==> src/rtl/uart_cmd_receiver.sv <==
`timescale 1ns/1ps
`default_nettype none
// ==== uart_cmd_receiver : 8N1 UART deserializer + cipher/param/transmit command parser ====
// ==== Revision 1.0                                                                     ====
module uart_cmd_receiver #(
    parameter int CLKS_PER_BIT   = 434,
    parameter int TIMEOUT_CYCLES = 1_000_000
) (
    input  logic        clk,
    input  logic        rstn,
    input  logic        rx,
    output logic        cipher_w_en,
    output logic [2:0]  cipher_mem_sel,
    output logic [15:0] cipher_addr,
    output logic [7:0]  cipher_wdata,
    output logic        param_w_en,
    output logic [7:0]  param_addr,
    output logic [7:0]  param_wdata,
    output logic        start_encrypt,
    output logic        transmit_en,
    output logic [4:0]  transmit_sel,
    input  logic        transmit_done,
    output logic        busy,
    output logic        cmd_error
);

    localparam int               CNT_W        = $clog2(CLKS_PER_BIT);
    localparam logic [CNT_W-1:0] BIT_LAST     = CNT_W'(CLKS_PER_BIT - 1);
    localparam logic [CNT_W-1:0] HALF_LAST    = CNT_W'(CLKS_PER_BIT / 2 - 1);
    localparam logic [31:0]      TIMEOUT_LAST = 32'(TIMEOUT_CYCLES - 1);

    typedef enum logic [1:0] {RX_IDLE, RX_START, RX_DATA, RX_STOP} rx_state_t;
    typedef enum logic [2:0] {S_IDLE, S_LOAD, S_PADDR, S_PDATA, S_TX_REQ, S_TX_WAIT} state_t;

    logic             rx_meta, rx_sync, rx_prev;
    rx_state_t        rx_state, rx_state_next;
    logic [CNT_W-1:0] bit_clk;
    logic [2:0]       bit_cnt;
    logic [7:0]       shift;
    logic             byte_valid, frame_err;
    logic [7:0]       byte_data;

    always_ff @(posedge clk or negedge rstn) begin
        if (!rstn) begin
            rx_meta <= 1'b1;
            rx_sync <= 1'b1;
            rx_prev <= 1'b1;
        end else begin
            rx_meta <= rx;
            rx_sync <= rx_meta;
            rx_prev <= rx_sync;
        end
    end

    always_ff @(posedge clk or negedge rstn) begin
        if (!rstn) rx_state <= RX_IDLE;
        else       rx_state <= rx_state_next;
    end

    always_comb begin
        rx_state_next = rx_state;
        case (rx_state)
            RX_IDLE:  if (rx_prev && !rx_sync) rx_state_next = RX_START;
            RX_START: if (bit_clk == HALF_LAST) rx_state_next = rx_sync ? RX_IDLE : RX_DATA;
            RX_DATA:  if (bit_clk == BIT_LAST && bit_cnt == 3'd7) rx_state_next = RX_STOP;
            RX_STOP:  if (bit_clk == BIT_LAST) rx_state_next = RX_IDLE;
            default:  rx_state_next = RX_IDLE;
        endcase
    end

    // After the half-bit start check every sample lands mid-bit.
    always_ff @(posedge clk or negedge rstn) begin
        if (!rstn) begin
            bit_clk    <= '0;
            bit_cnt    <= 3'd0;
            shift      <= 8'd0;
            byte_valid <= 1'b0;
            byte_data  <= 8'd0;
            frame_err  <= 1'b0;
        end else begin
            byte_valid <= 1'b0;
            frame_err  <= 1'b0;
            case (rx_state)
                RX_IDLE: begin
                    bit_clk <= '0;
                    bit_cnt <= 3'd0;
                end
                RX_START: begin
                    if (bit_clk == HALF_LAST) bit_clk <= '0;
                    else                      bit_clk <= bit_clk + 1'b1;
                end
                RX_DATA: begin
                    if (bit_clk == BIT_LAST) begin
                        bit_clk <= '0;
                        shift   <= {rx_sync, shift[7:1]};
                        bit_cnt <= bit_cnt + 3'd1;
                    end else begin
                        bit_clk <= bit_clk + 1'b1;
                    end
                end
                RX_STOP: begin
                    if (bit_clk == BIT_LAST) begin
                        bit_clk <= '0;
                        if (rx_sync) begin
                            byte_valid <= 1'b1;
                            byte_data  <= shift;
                        end else begin
                            frame_err <= 1'b1;
                        end
                    end else begin
                        bit_clk <= bit_clk + 1'b1;
                    end
                end
                default: bit_clk <= '0;
            endcase
        end
    end

    state_t      state, state_next;
    logic [2:0]  load_sel, load_sel_next;
    logic [3:0]  load_cnt, load_cnt_next;
    logic [31:0] timeout_cnt;
    logic        timed_state, timeout_hit;

    logic        cipher_w_en_next, param_w_en_next, start_encrypt_next;
    logic        transmit_en_next, cmd_error_next;
    logic [2:0]  cipher_mem_sel_next;
    logic [15:0] cipher_addr_next;
    logic [7:0]  cipher_wdata_next, param_addr_next, param_wdata_next;
    logic [4:0]  transmit_sel_next;

    assign timed_state = (state == S_LOAD) || (state == S_PADDR) || (state == S_PDATA);
    assign timeout_hit = timed_state && !byte_valid && (timeout_cnt == TIMEOUT_LAST);

    always_ff @(posedge clk or negedge rstn) begin
        if (!rstn)                           timeout_cnt <= 32'd0;
        else if (timed_state && !byte_valid) timeout_cnt <= timeout_cnt + 32'd1;
        else                                 timeout_cnt <= 32'd0;
    end

    always_comb begin
        state_next          = state;
        load_sel_next       = load_sel;
        load_cnt_next       = load_cnt;
        cipher_w_en_next    = 1'b0;
        cipher_mem_sel_next = 3'b000;
        cipher_addr_next    = cipher_addr;
        cipher_wdata_next   = cipher_wdata;
        param_w_en_next     = 1'b0;
        param_addr_next     = param_addr;
        param_wdata_next    = param_wdata;
        start_encrypt_next  = 1'b0;
        transmit_en_next    = 1'b0;
        transmit_sel_next   = transmit_sel;
        cmd_error_next      = 1'b0;

        case (state)
            S_IDLE: begin
                if (byte_valid) begin
                    case (byte_data)
                        8'h01: begin
                            state_next    = S_LOAD;
                            load_sel_next = 3'b001;
                            load_cnt_next = 4'd0;
                        end
                        8'h02: begin
                            state_next    = S_LOAD;
                            load_sel_next = 3'b010;
                            load_cnt_next = 4'd0;
                        end
                        8'h10: state_next = S_PADDR;
                        8'h20: start_encrypt_next = 1'b1;
                        8'h30, 8'h31, 8'h32, 8'h33, 8'h34: begin
                            transmit_sel_next = 5'b00001 << byte_data[2:0];
                            transmit_en_next  = 1'b1;
                            state_next        = S_TX_REQ;
                        end
                        default: cmd_error_next = 1'b1;
                    endcase
                end
            end
            S_LOAD: begin
                if (byte_valid) begin
                    cipher_w_en_next    = 1'b1;
                    cipher_mem_sel_next = load_sel;
                    cipher_addr_next    = {12'd0, load_cnt};
                    cipher_wdata_next   = byte_data;
                    load_cnt_next       = load_cnt + 4'd1;
                    if (load_cnt == 4'd15) state_next = S_IDLE;
                end else if (timeout_hit) begin
                    cmd_error_next = 1'b1;
                    state_next     = S_IDLE;
                end
            end
            S_PADDR: begin
                if (byte_valid) begin
                    param_addr_next = byte_data;
                    state_next      = S_PDATA;
                end else if (timeout_hit) begin
                    cmd_error_next = 1'b1;
                    state_next     = S_IDLE;
                end
            end
            S_PDATA: begin
                if (byte_valid) begin
                    param_w_en_next  = 1'b1;
                    param_wdata_next = byte_data;
                    state_next       = S_IDLE;
                end else if (timeout_hit) begin
                    cmd_error_next = 1'b1;
                    state_next     = S_IDLE;
                end
            end
            // transmit_en is already on the wire during this single cycle.
            S_TX_REQ:  state_next = S_TX_WAIT;
            S_TX_WAIT: if (transmit_done) state_next = S_IDLE;
            default:   state_next = S_IDLE;
        endcase

        // A framing error never coincides with byte_valid, so it cannot clash with a write.
        if (frame_err) begin
            cmd_error_next = 1'b1;
            state_next     = S_IDLE;
        end
    end

    always_ff @(posedge clk or negedge rstn) begin
        if (!rstn) begin
            state          <= S_IDLE;
            load_sel       <= 3'b000;
            load_cnt       <= 4'd0;
            cipher_w_en    <= 1'b0;
            cipher_mem_sel <= 3'b000;
            cipher_addr    <= 16'd0;
            cipher_wdata   <= 8'd0;
            param_w_en     <= 1'b0;
            param_addr     <= 8'd0;
            param_wdata    <= 8'd0;
            start_encrypt  <= 1'b0;
            transmit_en    <= 1'b0;
            transmit_sel   <= 5'd0;
            cmd_error      <= 1'b0;
        end else begin
            state          <= state_next;
            load_sel       <= load_sel_next;
            load_cnt       <= load_cnt_next;
            cipher_w_en    <= cipher_w_en_next;
            cipher_mem_sel <= cipher_mem_sel_next;
            cipher_addr    <= cipher_addr_next;
            cipher_wdata   <= cipher_wdata_next;
            param_w_en     <= param_w_en_next;
            param_addr     <= param_addr_next;
            param_wdata    <= param_wdata_next;
            start_encrypt  <= start_encrypt_next;
            transmit_en    <= transmit_en_next;
            transmit_sel   <= transmit_sel_next;
            cmd_error      <= cmd_error_next;
        end
    end

    // Busy covers the final write strobe so it drops the cycle after it.
    assign busy = (state != S_IDLE) || cipher_w_en || param_w_en;

endmodule
`default_nettype wire

==> config.mk <==
export PLATFORM = asap7
export DESIGN_NAME = uart_cmd_receiver
export DESIGN_NICKNAME = d
export VERILOG_FILES = /design/src/rtl/uart_cmd_receiver.sv
export SDC_FILE = /design/constraint.sdc
export NUM_CORES = 1
export LEC_CHECK = 0
export ABC_AREA = 1
export BUFFER_PORTS_ARGS = -buffer_cell BUFx2_ASAP7_75t_R
export CORE_MARGIN = 1
export CORE_UTILIZATION = 42
export CORNER = TC
export CTS_CLUSTER_SIZE = 12
export DETAILED_ROUTE_END_ITERATION = 10
export GPL_ROUTABILITY_DRIVEN = 0
export PLACE_DENSITY = 0.58
export SETUP_SLACK_MARGIN = 10.0
export SLEW_MARGIN = 20
export SYNTH_ARGS = -nofsm -noshare
export SYNTH_HDL_FRONTEND = slang
export SYNTH_SLANG_ARGS = --single-unit
==> constraint.sdc <==
# times in ps, capacitances in fF
create_clock -name clk -period 306 [get_ports clk]
set_clock_uncertainty 15 [all_clocks]
set_input_delay 45.9 -clock clk [delete_from_list [all_inputs] [get_ports clk]]
set_output_delay 45.9 -clock clk [all_outputs]
set_load 1 [all_outputs]
==> asap7_excerpts/config.mk <==
# Excerpt of asap7/config.mk
# A value set with ?= is a default, which the design's own settings replace.
export DONT_USE_CELLS          = *x1p*_ASAP7* *xp*_ASAP7*
export DONT_USE_CELLS          += SDF* ICG*
export MIN_ROUTING_LAYER       ?= M2
export MIN_CLK_ROUTING_LAYER   ?= M4
export MAX_ROUTING_LAYER       ?= M7
==> asap7_excerpts/tech.lef <==
# Excerpt of asap7/lef/asap7_tech_1x_201209.lef
LAYER M1
  TYPE ROUTING ;
  DIRECTION VERTICAL ;
  PITCH 0.036 ;
  WIDTH 0.018 ;
END M1
LAYER M2
  TYPE ROUTING ;
  DIRECTION HORIZONTAL ;
  WIDTH 0.018 ;
  PITCH 0.045 0.036 ;
END M2
LAYER M3
  TYPE ROUTING ;
  DIRECTION VERTICAL ;
  PITCH 0.036 ;
  WIDTH 0.018 ;
END M3
LAYER M4
  TYPE ROUTING ;
  DIRECTION HORIZONTAL ;
  PITCH 0.048 ;
  WIDTH 0.024 ;
END M4
LAYER M5
  TYPE ROUTING ;
  DIRECTION VERTICAL ;
  PITCH 0.048 ;
  WIDTH 0.024 ;
END M5
LAYER M6
  TYPE ROUTING ;
  DIRECTION HORIZONTAL ;
  PITCH 0.064 ;
  WIDTH 0.032 ;
END M6
LAYER M7
  TYPE ROUTING ;
  DIRECTION VERTICAL ;
  PITCH 0.064 ;
  WIDTH 0.032 ;
  TYPE ROUTING ;
  DIRECTION VERTICAL ;
END M7
# Excerpt of asap7/lef/asap7sc7p5t_28_R_1x_220121a.lef
SITE asap7sc7p5t
  CLASS CORE ;
  SIZE 0.054 BY 0.270 ;
END asap7sc7p5t
==> asap7_excerpts/setRC.tcl <==
# Excerpt of asap7/setRC.tcl
# kohm/um and fF/um, for estimates until the routed wires are extracted.
set_layer_rc -layer M2 -resistance 4.62311E-02 -capacitance 1.84542E-01
set_layer_rc -layer M3 -resistance 3.63251E-02 -capacitance 1.53955E-01
set_layer_rc -layer M4 -resistance 2.03083E-02 -capacitance 1.89434E-01
set_layer_rc -layer M5 -resistance 1.93005E-02 -capacitance 1.71593E-01
set_layer_rc -layer M6 -resistance 1.18619E-02 -capacitance 1.76146E-01
set_layer_rc -layer M7 -resistance 1.25311E-02 -capacitance 1.47030E-01
set_wire_rc -signal -resistance 3.23151E-02 -capacitance 1.73323E-01
set_wire_rc -clock -resistance 5.13971E-02 -capacitance 1.44549E-01
==> asap7_excerpts/cells.lib <==
/* Parts of the Liberty data used for synthesis and timing (excerpt, values as in the source). It
   holds, for a selection of cell families, the type with the most instances after synthesis (run
   1). It also covers part of the worst setup path after layout (run 1). Delay tables are given for
   some arcs of that path, cut to the rows and columns near its slews and loads. Units and nominal
   conditions, the same in each file, are given once. Other cells, attributes and tables are
   omitted. */
/* asap7/lib/NLDM/asap7sc7p5t_AO_RVT_TT_nldm_211120.lib.gz */
library (asap7sc7p5t_AO_RVT_TT_nldm_211120) {
  delay_model : table_lookup;
  capacitive_load_unit (1,ff);
  leakage_power_unit : "1pW";
  time_unit : "1ps";
  voltage_unit : "1V";
  nom_temperature : 25;
  nom_voltage : 0.7;
  operating_conditions (PVT_0P7V_25C) {
    process : 1;
    temperature : 25;
    voltage : 0.7;
  }
  lu_table_template (delay_template_7x7_x1) {
    variable_1 : input_net_transition;
    variable_2 : total_output_net_capacitance;
  }
  cell (AO21x1_ASAP7_75t_R) {
    area : 0.08748;
    pin (Y) {
      direction : output;
      function : "(A1 * A2) + (B)";
      timing () {
        related_pin : "A1";
        timing_sense : positive_unate;
        timing_type : combinational;
        cell_fall (delay_template_7x7_x1) {
          index_1 ("5, 10, 20, 40");
          index_2 ("0.72, 1.44");
          values ( \
            "19.7031, 22.7409", \
            "21.1685, 24.2102", \
            "24.4273, 27.4572", \
            "29.9196, 33.0527" \
          );
        }
      }
    }
    pin (A1) {
      direction : input;
      capacitance : 0.556025;
      rise_capacitance : 0.556025;
      fall_capacitance : 0.547479;
    }
    pin (A2) {
      direction : input;
      capacitance : 0.57002;
      rise_capacitance : 0.57002;
      fall_capacitance : 0.56961;
    }
    pin (B) {
      direction : input;
      capacitance : 0.570737;
      rise_capacitance : 0.56451;
      fall_capacitance : 0.570737;
    }
  }
}
/* asap7/lib/NLDM/asap7sc7p5t_INVBUF_RVT_TT_nldm_220122.lib.gz */
library (asap7sc7p5t_INVBUF_RVT_TT_nldm_211120) {
  lu_table_template (delay_template_7x7_x1) {
    variable_1 : input_net_transition;
    variable_2 : total_output_net_capacitance;
  }
  cell (BUFx6f_ASAP7_75t_R) {
    area : 0.1458;
    pin (Y) {
      direction : output;
      function : "A";
      timing () {
        related_pin : "A";
        timing_sense : positive_unate;
        timing_type : combinational;
        cell_fall (delay_template_7x7_x1) {
          index_1 ("10, 20, 40");
          index_2 ("11.52, 23.04, 46.08, 92.16");
          values ( \
            "23.7036, 30.4251, 43.2495, 68.5685", \
            "27.2467, 33.9522, 46.7578, 72.028", \
            "33.501, 40.2615, 53.0502, 78.4474" \
          );
        }
      }
    }
    pin (A) {
      direction : input;
      capacitance : 1.20287;
      rise_capacitance : 1.20169;
      fall_capacitance : 1.20287;
    }
  }
  cell (INVx1_ASAP7_75t_R) {
    area : 0.04374;
    leakage_power () {
      value : 51.1588;
    }
    pin (Y) {
      direction : output;
      function : "!A";
    }
    pin (A) {
      direction : input;
      capacitance : 0.619928;
      rise_capacitance : 0.619928;
      fall_capacitance : 0.619647;
    }
  }
  cell (INVx3_ASAP7_75t_R) {
    area : 0.0729;
    pin (Y) {
      direction : output;
      function : "!A";
      timing () {
        related_pin : "A";
        timing_sense : negative_unate;
        timing_type : combinational;
        cell_fall (delay_template_7x7_x1) {
          index_1 ("20, 40");
          index_2 ("2.88, 5.76, 11.52");
          values ( \
            "10.9878, 14.9703, 21.4408", \
            "14.5221, 19.9901, 28.1584" \
          );
        }
      }
    }
    pin (A) {
      direction : input;
      capacitance : 1.76686;
      rise_capacitance : 1.76574;
      fall_capacitance : 1.76686;
    }
  }
}
/* asap7/lib/NLDM/asap7sc7p5t_SEQ_RVT_TT_nldm_220123.lib */
library (asap7sc7p5t_SEQ_RVT_TT_nldm_220123) {
  lu_table_template (delay_template_7x7) {
    variable_1 : input_net_transition;
    variable_2 : total_output_net_capacitance;
  }
  cell (DFFASRHQNx1_ASAP7_75t_R) {
    area : 0.37908;
    leakage_power () {
      value : 288.555;
    }
    pin (QN) {
      direction : output;
      function : "IQN";
      timing () {
        related_pin : "CLK";
        timing_sense : non_unate;
        timing_type : rising_edge;
        cell_fall (delay_template_7x7) {
          index_1 ("10, 20");
          index_2 ("0.72, 1.44, 2.88, 5.76");
          values ( \
            "54.0278, 59.8579, 68.9454, 82.3745", \
            "57.3852, 63.2169, 72.3062, 85.7377" \
          );
        }
      }
    }
    pin (CLK) {
      direction : input;
      capacitance : 0.462899;
      rise_capacitance : 0.462899;
      fall_capacitance : 0.461096;
    }
    pin (D) {
      direction : input;
      capacitance : 0.561679;
      rise_capacitance : 0.561679;
      fall_capacitance : 0.558755;
    }
    pin (RESETN) {
      direction : input;
      capacitance : 0.73979;
      rise_capacitance : 0.73979;
      fall_capacitance : 0.737324;
    }
    pin (SETN) {
      direction : input;
      capacitance : 1.07945;
      rise_capacitance : 1.07724;
      fall_capacitance : 1.07945;
    }
    ff (IQN,IQNN) {
      clear : "!SETN";
      clocked_on : "CLK";
      next_state : "!D";
      preset : "!RESETN";
    }
  }
}
/* asap7/lib/NLDM/asap7sc7p5t_SIMPLE_RVT_TT_nldm_211120.lib.gz */
library (asap7sc7p5t_SIMPLE_RVT_TT_nldm_211120) {
  lu_table_template (delay_template_7x7_x1) {
    variable_1 : input_net_transition;
    variable_2 : total_output_net_capacitance;
  }
  cell (NAND2x1_ASAP7_75t_R) {
    area : 0.08748;
    pin (Y) {
      direction : output;
      function : "(!A) + (!B)";
      timing () {
        related_pin : "B";
        timing_sense : negative_unate;
        timing_type : combinational;
        cell_rise (delay_template_7x7_x1) {
          index_1 ("5, 10, 20");
          index_2 ("0.72, 1.44, 2.88");
          values ( \
            "8.419, 11.4826, 17.3441", \
            "10.162, 13.1686, 19.0423", \
            "13.3084, 16.7799, 22.6515" \
          );
        }
      }
    }
    pin (A) {
      direction : input;
      capacitance : 0.990183;
      rise_capacitance : 0.990183;
      fall_capacitance : 0.953971;
    }
    pin (B) {
      direction : input;
      capacitance : 0.990331;
      rise_capacitance : 0.988843;
      fall_capacitance : 0.990331;
    }
  }
  cell (NOR2x1_ASAP7_75t_R) {
    area : 0.08748;
    leakage_power () {
      value : 82.0628;
    }
    pin (Y) {
      direction : output;
      function : "(!A * !B)";
      timing () {
        related_pin : "B";
        timing_sense : negative_unate;
        timing_type : combinational;
        cell_fall (delay_template_7x7_x1) {
          index_1 ("20, 40, 80");
          index_2 ("1.44, 2.88");
          values ( \
            "14.8341, 19.867", \
            "19.5744, 26.2043", \
            "25.9605, 35.1044" \
          );
        }
      }
    }
    pin (A) {
      direction : input;
      capacitance : 1.00136;
      rise_capacitance : 0.963743;
      fall_capacitance : 1.00136;
    }
    pin (B) {
      direction : input;
      capacitance : 1.01718;
      rise_capacitance : 1.01718;
      fall_capacitance : 1.01471;
    }
  }
}
**Use of the excerpt's cells after synthesis (run 1)**

Cells by type:

| cell | count | area of all instances (um2) |
|---|---|---|
| DFFASRHQNx1 | 116 | 43.973 |
| INVx1 | 112 | 4.899 |
| NOR2x1 | 84 | 7.348 |
| NAND2x1 | 48 | 4.199 |
| AO21x1 | 47 | 4.112 |
| BUFx6f | 3 | 0.437 |
| INVx3 | 1 | 0.073 |
| other types (32) | 238 | 25.602 |
| all cells | 649 | 90.644 |

**Cell delays on the worst setup path of the routed design (run 1)**

Loads are pin plus wire capacitance. Wire resistance can move a delay away from a plain table lookup.

- Kind: flip-flop to flip-flop
- Launch clock arrival: 81.7 ps

Arc by arc:

| cell | timing arc | edges | wire delay to the input (ps) | input slew (ps) | fanout | load (fF) | cell delay (ps) |
|---|---|---|---|---|---|---|---|
| DFFASRHQNx1 | CLK -> QN | rise -> fall | 0.0 | 13.8 | 3 | 2.59 | 68.3 |
| INVx1 | A -> Y | fall -> rise | 0.2 | 36.6 | 2 | 2.72 | 26.1 |
| NOR2x1 | B -> Y | rise -> fall | 0.1 | 32.2 | 2 | 1.63 | 18.4 |
| NAND2x1 | B -> Y | fall -> rise | 0.2 | 19.5 | 2 | 1.71 | 17.7 |
| NOR2x1 | B -> Y | rise -> fall | 0.1 | 33.7 | 2 | 2.46 | 22.3 |
| BUFx6f | A -> Y | fall -> fall | 0.1 | 24.9 | 29 | 26.10 | 35.4 |
| NOR2x2 | A -> Y | fall -> rise | 3.2 | 38.9 | 2 | 2.83 | 19.9 |
| INVx3 | A -> Y | rise -> fall | 0.2 | 21.4 | 4 | 3.62 | 12.1 |
| AO21x1 | A1 -> Y | fall -> fall | 0.4 | 13.9 | 1 | 1.28 | 24.7 |
| NAND2x1 | B -> Y | fall -> rise | 0.1 | 14.1 | 1 | 0.64 | 11.1 |

- Arrival time: 342.6 ps
- Data required time: 352.6 ps
- Slack: 10.0 ps

==> results of run 1 <==
## placed cells by master, fill, tap and decap left out, types with 3 or more instances in the layout
cell,instances
NAND3x1,6
OR4x2,3
OA21x2,17
NOR2x1,84
BUFx3,40
AND2x2,28
NAND3x2,3
XOR2x2,4
INVx4,5
AND4x1,6
OR3x1,18
TIELOx1,13
TIEHIx1,116
NOR2x2,11
OAI21x1,33
BUFx8,6
AND3x1,34
AO21x1,47
OR4x1,4
INVx3,3
NAND2x2,15
NAND2x1,44
BUFx10,17
INVx2,5
INVx1,110
AOI21x1,14
DFFASRHQNx1,116
BUFx2,50
## cell usage after synthesis, drive strengths merged
cell type,count
OR5,1
NAND2,59
AOI21,14
AND2,30
XNOR2,2
XOR2,4
OA21,17
AO21,49
TIELO,1
OR4,7
OAI22,1
AND4,6
OAI21,33
AND3,35
NOR3,1
NAND3,9
AOI22,1
NOR2,95
AND5,2
OR3,19
OR2,1
TIEHI,1
INV,117
AO22,1
BUF,27
DFFASRHQN,116
## power groups by stage
stage,registers (mW),logic [mW],clock network (mW)
after floorplan,0.280,0.0977,0
after global placement,0.280,0.118,0
after detailed placement,0.280,0.119,0
after CTS,0.274,0.121,0.513
after global routing,0.274,0.129,0.529
final,0.274,0.121,0.504
## critical path, stage by stage (launching register included)
cell	delay, ps
DFFASRHQNx1	68
INVx1	26
NOR2x1	18
NAND2x1	18
NOR2x1	22
BUFx6f	35
NOR2x2	20
INVx3	12
AO21x1	25
NAND2x1	11
## cell type report
type | count | area, um2 | share of cell area
Multi-Input combinational cell | 387 | 39.2 | 0.357
Clock buffer | 25 | 4.69 | 0.0427
Clock inverter | 6 | 0.496 | 0.00451
Tie cell | 129 | 5.64 | 0.0513
Tap cell | 108 | 3.15 | 0.0286
Inverter | 117 | 5.26 | 0.0479
Timing Repair Buffer | 92 | 7.48 | 0.0680
Sequential cell | 116 | 44.0 | 0.400
## worst min path at each step
stage,startpoint,end,slack [ps],cells past startpoint
floorplan,rstn,rx_meta,4,0
global placement,rx_meta,rx_sync,33,1
global route,rstn,transmit_sel[0],9,4
CTS,rstn,transmit_sel[0],9,4
detailed placement,rx_meta,rx_sync,33,1
finish,rstn,transmit_sel[0],9,4
## per-layer routing
metal / global-route usage / up-vias
M1: - / 2319
M5: 0.0195 / 0
M2: 0.158 / 3283
M3: 0.149 / 199
M4: 0.0193 / 29
M6: 0 / 0
M7: 0 / -
## through the flow
step | total power, mW | utilization
after detailed placement | 0.399 | 0.481
after global routing | 0.931 | 0.515
after CTS | 0.909 | 0.510
final | 0.898 | 0.515
after global placement | 0.398 | 0.481
after floorplan | 0.378 | -
## logic make-up (layout without fill, tap and decap cells)
family	Yosys count	after routing	synth area share
buffers and inverters	144	240	0.0836
AND/OR/NAND/NOR	265	265	0.288
flip-flops	116	116	0.485
AO/OA/AOI/OAI	116	116	0.132
other	2	129	0.000965
XOR/XNOR	6	6	0.0106
## what timing repair did
| item | CTS | global route |
|---|---|---|
| pin swaps | 1 | 13 |
| resized for setup | 1 | 9 |
| setup endpoints to repair | 2 | 35 |
| hold endpoints to repair | 21 | 0 |
| setup buffers | 4 | 10 |
| hold buffers | 7 | 0 |
## registers in the layout, indices dropped and copies added, names as in the netlist, 2 cells and up
| name | flops |
|---|---|
| param_wdata | 8 |
| bit_cnt | 3 |
| bit_clk | 9 |
| state | 3 |
| rx_state | 2 |
| load_cnt | 4 |
| cipher_addr | 4 |
| shift | 8 |
| load_sel | 2 |
| param_addr | 8 |
| transmit_sel | 5 |
| cipher_mem_sel | 2 |
| timeout_cnt | 32 |
| cipher_wdata | 8 |
| byte_data | 8 |
==> results by group, run 1 <==
Floorplan
  – # IOs: 58
  – CORE AREA: 213 um2
  – Die Width: between 15 and 20 um
  – Starting Density: 0.425
  – Row count: 54
  – Die footprint: about 280 um2
  – Die Y: 16.7 um

Route
  – Initial DRC Count: about 70
  – Routed len/inst: 1.59 um
  – WL final: about 1.6 mm
  – Remaining routing DRC violations: 0
  – DR WL M3: 817 um
  – Antenna Violating Nets Remaining: 0
  – Vias after detailed routing: 5830
  – M4 routed WL: 91 um
  – Top Layer Used: M5
  – Pre-antenna DRT Iters: 3
  – Vias/cell: 5.95
  – M2 WL: about 600 um

STA
  – Max Clock Freq: approximately 3400 MHz
  – Worst-Margin Slew: about 120 ps
  – Final max-slew violation count: 0
  – Fin Hold WS: between 8 and 9 ps
  – Final setup viols: 0
  – Final period util: 0.967
  – TNS Setup: 0 ps
  – RSZ-0062 raised after global routing: true
  – Post-route setup slack: between 10 and 15 ps
  – Relative slew margins: 0.634
  – Final Hold Violating Endpoints: 0
  – Fin crit period: about 300 ps

Place
  – DPL Wire Length: around 1.2 mm
  – Dpl cell area: 103 um2
  – Dpl cells: ~930
  – Pre-CTS WS: 11.4 ps
  – Input/output buffers: between 40 and 50

Critical path
  – R2R depth: 9
  – Crit-path max FO: 29
  – R2R Path End: load_cnt[3]
  – R2R Setup Slk: between 10 and 15 ps
  – Data required time of the critical path: between 300 and 400 ps
  – CP startpoint: state[1]
  – Critical R2R Launch: state[1]
  – CP endpoint kind: flop
  – Setup Crit Path Kind: flop to flop
  – Data arrival time of the worst path: approximately 340 ps
  – Worst setup SP type: flop
  – Worst setup endpoint: load_cnt[3]

Power
  – Switching Power: roughly 270 uW
  – Clock Power Share: 0.560
  – Comb pwr share: 0.135
  – Pleak: between 80 and 90 nW
  – Internal: slightly above 600 uW
  – Seq pwr share: 0.305
  – Worst VDD drop: 0.00358 V
  – Switching Fraction: 0.306
  – Power density over cell area: 8170 mW/mm2

Layout
  – Ant. Diodes: 0
  – Share of cells above drive strength 1: 0.252
  – Fin area: between 100 and 150 um2
  – Final non-filler cell total: 980
  – Layout filler cell count: approximately 1200
  – Area Growth Syn to Fin: 21.3%
  – Final-stage net count: 864

Clocking
  – Root Buffer Master: BUFx4
  – Clk buf depth: 2
  – Worst-Skew Late Latency: ~83 ps
  – TritonCTS clock tree: done
  – H-tree depth: 4
  – CTS buffer count: 17
  – Worst-path clk slew: about 14 ps
  – Clock sinks: between 100 and 150

Synthesis
  – Ys Warns: 1
  – Yosys top cell area share: 0.485
  – Synth Register Bits: 116
  – Synthesized area: approximately 91 um2
  – Cell variety after synth: 39
  – Most area-consuming cells after synthesis: DFFASRHQNx1 49%, NOR2x1 8.1%, INVx1 5.4%
  – Syn avg cell area: around 0.14 um2
  – Seq/Total Area, Yosys: 0.485
  – Syn Inst Count: between 600 and 700
  – Area leader, netlist: DFFASRHQNx1

GRT
  – Vias in the first global route: 5638
  – First-pass GRT wire length: 2.62 mm
  – GRT overflow: 0
  – Largest net degree at the start of global routing: 66
  – GRT Util Overall: 0.0708

Status
  – Run status: completed

Run
  – Max Cap Violations: 0

Hold path
  – Worst min path class: input pin to asynchronous set/reset pin
Note: power is estimated with default switching activity, not from simulation.
==> run 2: changes to the inputs <==
--- a/config.mk
+++ b/config.mk
@@ -9,10 +9,10 @@
 export BUFFER_PORTS_ARGS = -buffer_cell BUFx2_ASAP7_75t_R
 export CORE_MARGIN = 1
-export CORE_UTILIZATION = 42
+export CORE_UTILIZATION = 40
 export CORNER = TC
 export CTS_CLUSTER_SIZE = 12
 export DETAILED_ROUTE_END_ITERATION = 10
 export GPL_ROUTABILITY_DRIVEN = 0
-export PLACE_DENSITY = 0.58
+export PLACE_DENSITY = 0.56
 export SETUP_SLACK_MARGIN = 10.0
 export SLEW_MARGIN = 20
==> constraint.sdc (replaced) <==
# times in ps, capacitances in fF
create_clock -name clk -period 306 [get_ports clk]
set_clock_uncertainty 15 [all_clocks]
set_input_delay 61.2 -clock clk [delete_from_list [all_inputs] [get_ports clk]]
set_output_delay 61.2 -clock clk [all_outputs]
set_load 1 [all_outputs]
==> results by group, run 2 (synthesis results as in run 1) <==
Status
  – Run status: finished with violations
  – Failing checks: negative setup slack

Layout
  – Area Growth Syn to Fin: 22.9%
  – Most frequent cells in the layout: 116 x DFFASRHQNx1, 116 x TIEHIx1, 108 x INVx1
  – Biggest regs: timeout_cnt (32), bit_clk (9)
  – Share of cells above drive strength 1: 0.267
  – Fin util: 0.500
  – Ant. Diodes: 0
  – Biggest register: timeout_cnt
  – Final-stage net count: just under 900
  – Largest register FFs: 32

Critical path
  – CP endpoint kind: output pin
  – Critical path cell sequence: AND2x4 > NAND2x2 > OR3x1 > BUFx3
  – Worst setup SP type: flop
  – CP max stage cell: DFFASRHQNx1
  – Setup Crit Path Kind: flop to output pin
  – CP peak stage delay: ~67 ps
  – Data required time of the critical path: 230 ps
  – Crit-path max FO: 3
  – Data arrival time of the worst path: between 200 and 250 ps

STA
  – Final max-slew violation count: 0
  – Final Hold Violating Endpoints: 0
  – Max Clock Freq: 3210 MHz
  – Worst-Margin Slew: between 100 and 150 ps
  – Relative slew margins: 0.655
  – Fin crit period: 311 ps
  – Final setup viols: 1
  – RSZ-0062 raised after global routing: true
  – Final period util: 1.02
  – Post-route setup slack: -5.38 ps

Route
  – WL final: between 1.5 and 2 mm
  – Pre-antenna DRT Iters: 3
  – DR WL M3: 830 um
  – Routed len/inst: 1.61 um
  – Initial DRC Count: between 100 and 150
  – M4 routed WL: between 90 and 100 um
  – Remaining routing DRC violations: 0
  – Antenna Violating Nets Remaining: 0
  – Vias/cell: roughly 5.9
  – M2 WL: ~650 um
  – Vias after detailed routing: between 5000 and 6000

Clocking
  – CTS buffer count: 17
  – H-tree depth: 4
  – Worst-Skew Late Latency: approximately 84 ps
  – Clk buf depth: 2
  – Worst-path clk slew: between 15 and 20 ps
  – Clock sinks: 116
  – Root Buffer Master: BUFx4
  – TritonCTS clock tree: done

GRT
  – Global routing's busiest layer: M2
  – M4 Use GR: 0.0216
  – GRT Util Overall: 0.0700
  – Vias in the first global route: 5588
  – GR Util M3: 0.146
  – GRT overflow: 0
  – First-pass GRT wire length: between 2 and 3 mm
  – M2 Use GR: 0.155
  – Largest net degree at the start of global routing: 37

Floorplan
  – Starting Density: 0.407
  – Die footprint: about 290 um2
  – Die Width: approximately 17 um
  – # IOs: 58
  – Row count: 55
  – CORE AREA: ~220 um2
  – Die Y: ~17 um

Place
  – DPL Wire Length: about 1.2 mm
  – Input/output buffers: 44

Power
  – Worst VDD drop: slightly below 0.003 V
  – Pleak: between 80 and 90 nW
  – Power, Total: 882 uW
  – Power density over cell area: 7910 mW/mm2

Run
  – Max Cap Violations: 0

Hold path
  – Worst min path class: input pin to asynchronous set/reset pin
-- run 2: what timing repair did --
| action | 4_1_cts | 5_1_grt |
|---|---|---|
| hold endpoints to repair | 28 | 0 |
| gates cloned | 0 | 0 |
| hold buffers | 7 | 0 |
| gates resized for setup | 4 | 10 |
| endpoints found under the setup margin | 5 | 31 |
| pin swaps | 4 | 18 |
| setup buffers | 6 | 20 |
-- run 2: worst max-delay path, delay by kind of cell, from the launching register on --
| family | cells | cell delay [ps] |
|---|---|---|
| AND/OR/NAND/NOR | 3 | 65 |
| buffers and inverters | 1 | 18 |
| flip-flops | 1 | 67 |
-- run 2: per-layer routing --
| metal | up-vias | part of all wire |
|---|---|---|
| M7 | - | 0 |
| M6 | 0 | 0 |
| M5 | 0 | 0.021 |
| M4 | 35 | 0.060 |
| M3 | 202 | 0.52 |
| M2 | 3266 | 0.40 |
| M1 | 2347 | - |
-- run 2: path summary, 6_finish.rpt --
check / slack [ps] / cells past startpoint / endpoint / startpoint
worst max-delay path: -5 / 4 / busy / state[0]
worst min-delay path: 13 / 4 / rx_meta / rstn
worst max register to register: 18 / 8 / bit_clk[8] / bit_clk[0]
max in group asynchronous: 178 / 5 / rx_state[1] / rstn
worst min register to register: 32 / 1 / rx_sync / rx_meta
min in group clk: 16 / 4 / rx_meta / rx
-- run 2: layout make-up --
cell class / instances / area [um2]
timing repair buffer: 106 / 8.85
inverter: 117 / 5.29
clock buffer: 19 / 3.72
clock inverter: 13 / 1.43
fill: 1170 / 111
tie: 129 / 5.64
sequential: 116 / 44.0
multi-input combinational: 387 / 39.3
tap: 110 / 3.21
-- run 2: power by group --
group	internal (mW)	switching, mW
Sequential	0.265	0.00885
Combinational	0.0419	0.0803
Clock	0.272	0.214
Total	0.579	0.303
-- run 2: stage by stage --
stage	cell area (um2)	hold WS, ps	cells	setup TNS, ps	setup slack (ps)
floorplan	96.2	19.5	776	0	16.3
global route	111	9.65	997	-17.3	-17.3
finish	111	12.9	997	-5.38	-5.38
global placement	103	31.9	932	0	15.3
detailed placement	103	32.6	932	0	11.0
CTS	109	11.6	977	-10.7	-10.7
==> run 3: changes to the inputs <==
CTS_CLUSTER_SIZE = 14   (was 12)
clock period = 370 ps   (was 306 ps; I/O delays follow)
==> results by group, run 3 (synthesis results as in run 1) <==
Status
  – Run status: completed

Floorplan
  – Row count: 55
  – # IOs: 58
  – Die Width: 17.1 um
  – Starting Density: 0.407
  – Die footprint: approximately 290 um2
  – CORE AREA: approximately 220 um2
  – Die Y: ~17 um

STA
  – Max Clock Freq: approximately 2900 MHz
  – Final setup viols: 0
  – Final period util: 0.938
  – Relative slew margins: 0.546
  – RSZ-0062 raised after global routing: false
  – Final max-slew violation count: 0
  – TNS Setup: 0 ps
  – Worst-Margin Slew: 145 ps
  – Post-route setup slack: 23.0 ps
  – Final Hold Violating Endpoints: 0
  – Fin crit period: 347 ps

Power
  – Switching Fraction: 0.332
  – Clock Power Share: 0.568
  – Seq pwr share: 0.306
  – Switching Power: roughly 250 uW
  – Internal: around 500 uW
  – Pleak: 79.2 nW
  – Worst VDD drop: 0.00355 V
  – Power density over cell area: about 7000 mW/mm2
  – Power, Total: 745 uW
  – Comb pwr share: 0.126

Layout
  – Ant. Diodes: 0
  – Area Growth Syn to Fin: 18.2%
  – Final-stage net count: approximately 830
  – Final non-filler cell total: 947
  – Share of cells above drive strength 1: 0.214
  – Fin util: 0.481
  – Biggest register: timeout_cnt
  – Most frequent cells in the layout: 116 x DFFASRHQNx1, 116 x TIEHIx1, 112 x INVx1
  – Largest register FFs: 32
  – Biggest regs: timeout_cnt (32), bit_clk (9)

Route
  – Routed len/inst: ~1.6 um
  – Vias after detailed routing: 5655
  – WL final: 1.52 mm
  – Remaining routing DRC violations: 0
  – Antenna Violating Nets Remaining: 0
  – Pre-antenna DRT Iters: 3
  – Vias/cell: 5.97
  – Initial DRC Count: 124

Clocking
  – TritonCTS clock tree: done
  – CTS resizes: 0
  – H-tree depth: 4
  – Clock sinks: 116
  – CTS buffer count: 17
  – Worst-path clk slew: 14 ps
  – Root Buffer Master: BUFx4
  – Worst-Skew Late Latency: about 86 ps
  – Clk buf depth: 2

Critical path
  – Crit-path max FO: 5
  – Setup Crit Path Kind: flop to output pin
  – CP endpoint kind: output pin
  – Data required time of the critical path: 281 ps
  – Data arrival time of the worst path: roughly 260 ps
  – Worst setup SP type: flop

Place
  – Pre-CTS WS: a little under 60 ps
  – Dpl cells: between 900 and 1000
  – DPL Wire Length: 1.14 mm
  – Input/output buffers: 44

GRT
  – GRT overflow: 0
  – Largest net degree at the start of global routing: 51
  – GRT Util Overall: 0.0673
  – First-pass GRT wire length: between 2 and 3 mm
  – Vias in the first global route: around 5400

Run
  – Max Cap Violations: 0

Hold path
  – Worst min path class: input pin to asynchronous set/reset pin
-- run 3: cell count changes in the layout (fill, tap and decap cells not counted), moves of 2 or more --
cell / previous run / this run
BUFx3: 51 / 7
BUFx10: 16 / 20
INVx1: 108 / 112
INVx3: 6 / 2
BUFx2: 49 / 46
BUFx4f: 2 / 0
BUFx6f: 4 / 2
INVx2: 6 / 4
INVx5: 3 / 1
-- run 3: worst paths after layout --
kind                              endpoint        from  cells past startpoint  slack (ps)
max                                   busy    state[0]                      4          23
min                               shift[1]        rstn                      2           8
max reg2reg                   byte_data[6]  bit_clk[0]                      7          57
min reg2reg                        rx_sync     rx_meta                      1          31
max in group asynchronous  timeout_cnt[14]        rstn                      3         237
min in group clk                   rx_meta          rx                      3          10
-- run 3: power by group through the flow --
stage,Sequential (mW),Clock (mW),Combinational [mW]
detailed placement,0.233,0,0.0937
CTS,0.228,0.430,0.0948
global route,0.228,0.444,0.100
global placement,0.233,0,0.0934
finish,0.228,0.423,0.0939
floorplan,0.232,0,0.0808
-- run 3: routing by layer --
metal	routed length (um)	GRT usage	up-vias
M1	-	-	2248
M2	605	0.148	3180
M3	774	0.139	190
M4	97	0.0223	37
M5	40	0.0200	0
M6	0	0	0
M7	0	0	-
-- run 3: repair_timing --
action	4_1_cts	5_1_grt
setup endpoints to repair	0	1
setup buffers	0	2
hold endpoints to repair	34	0
hold buffers	3	0
-- run 3: layout make-up --
class	count	area (um2)
Sequential cell	116	44.0
Clock buffer	21	4.16
Tie cell	129	5.64
Tap cell	110	3.21
Inverter	117	5.21
Fill cell	1209	116
Clock inverter	11	1.49
Multi-Input combinational cell	387	39.0
Timing Repair Buffer	56	4.46
-- run 3: through the flow --
stage | cell area, um2 | hold slack (ps)
after floorplan | 96.2 | 31.6
after global placement | 101 | 31.9
after detailed placement | 101 | 32.0
after CTS | 107 | 8.46
after global routing | 107 | 5.78
final | 107 | 8.04
-- run 3: worst max-delay path: stages (launching register included) --
cell         delay [ps]
DFFASRHQNx1          74
AND2x4               32
NAND2x1              15
OR3x1                31
BUFx2                20
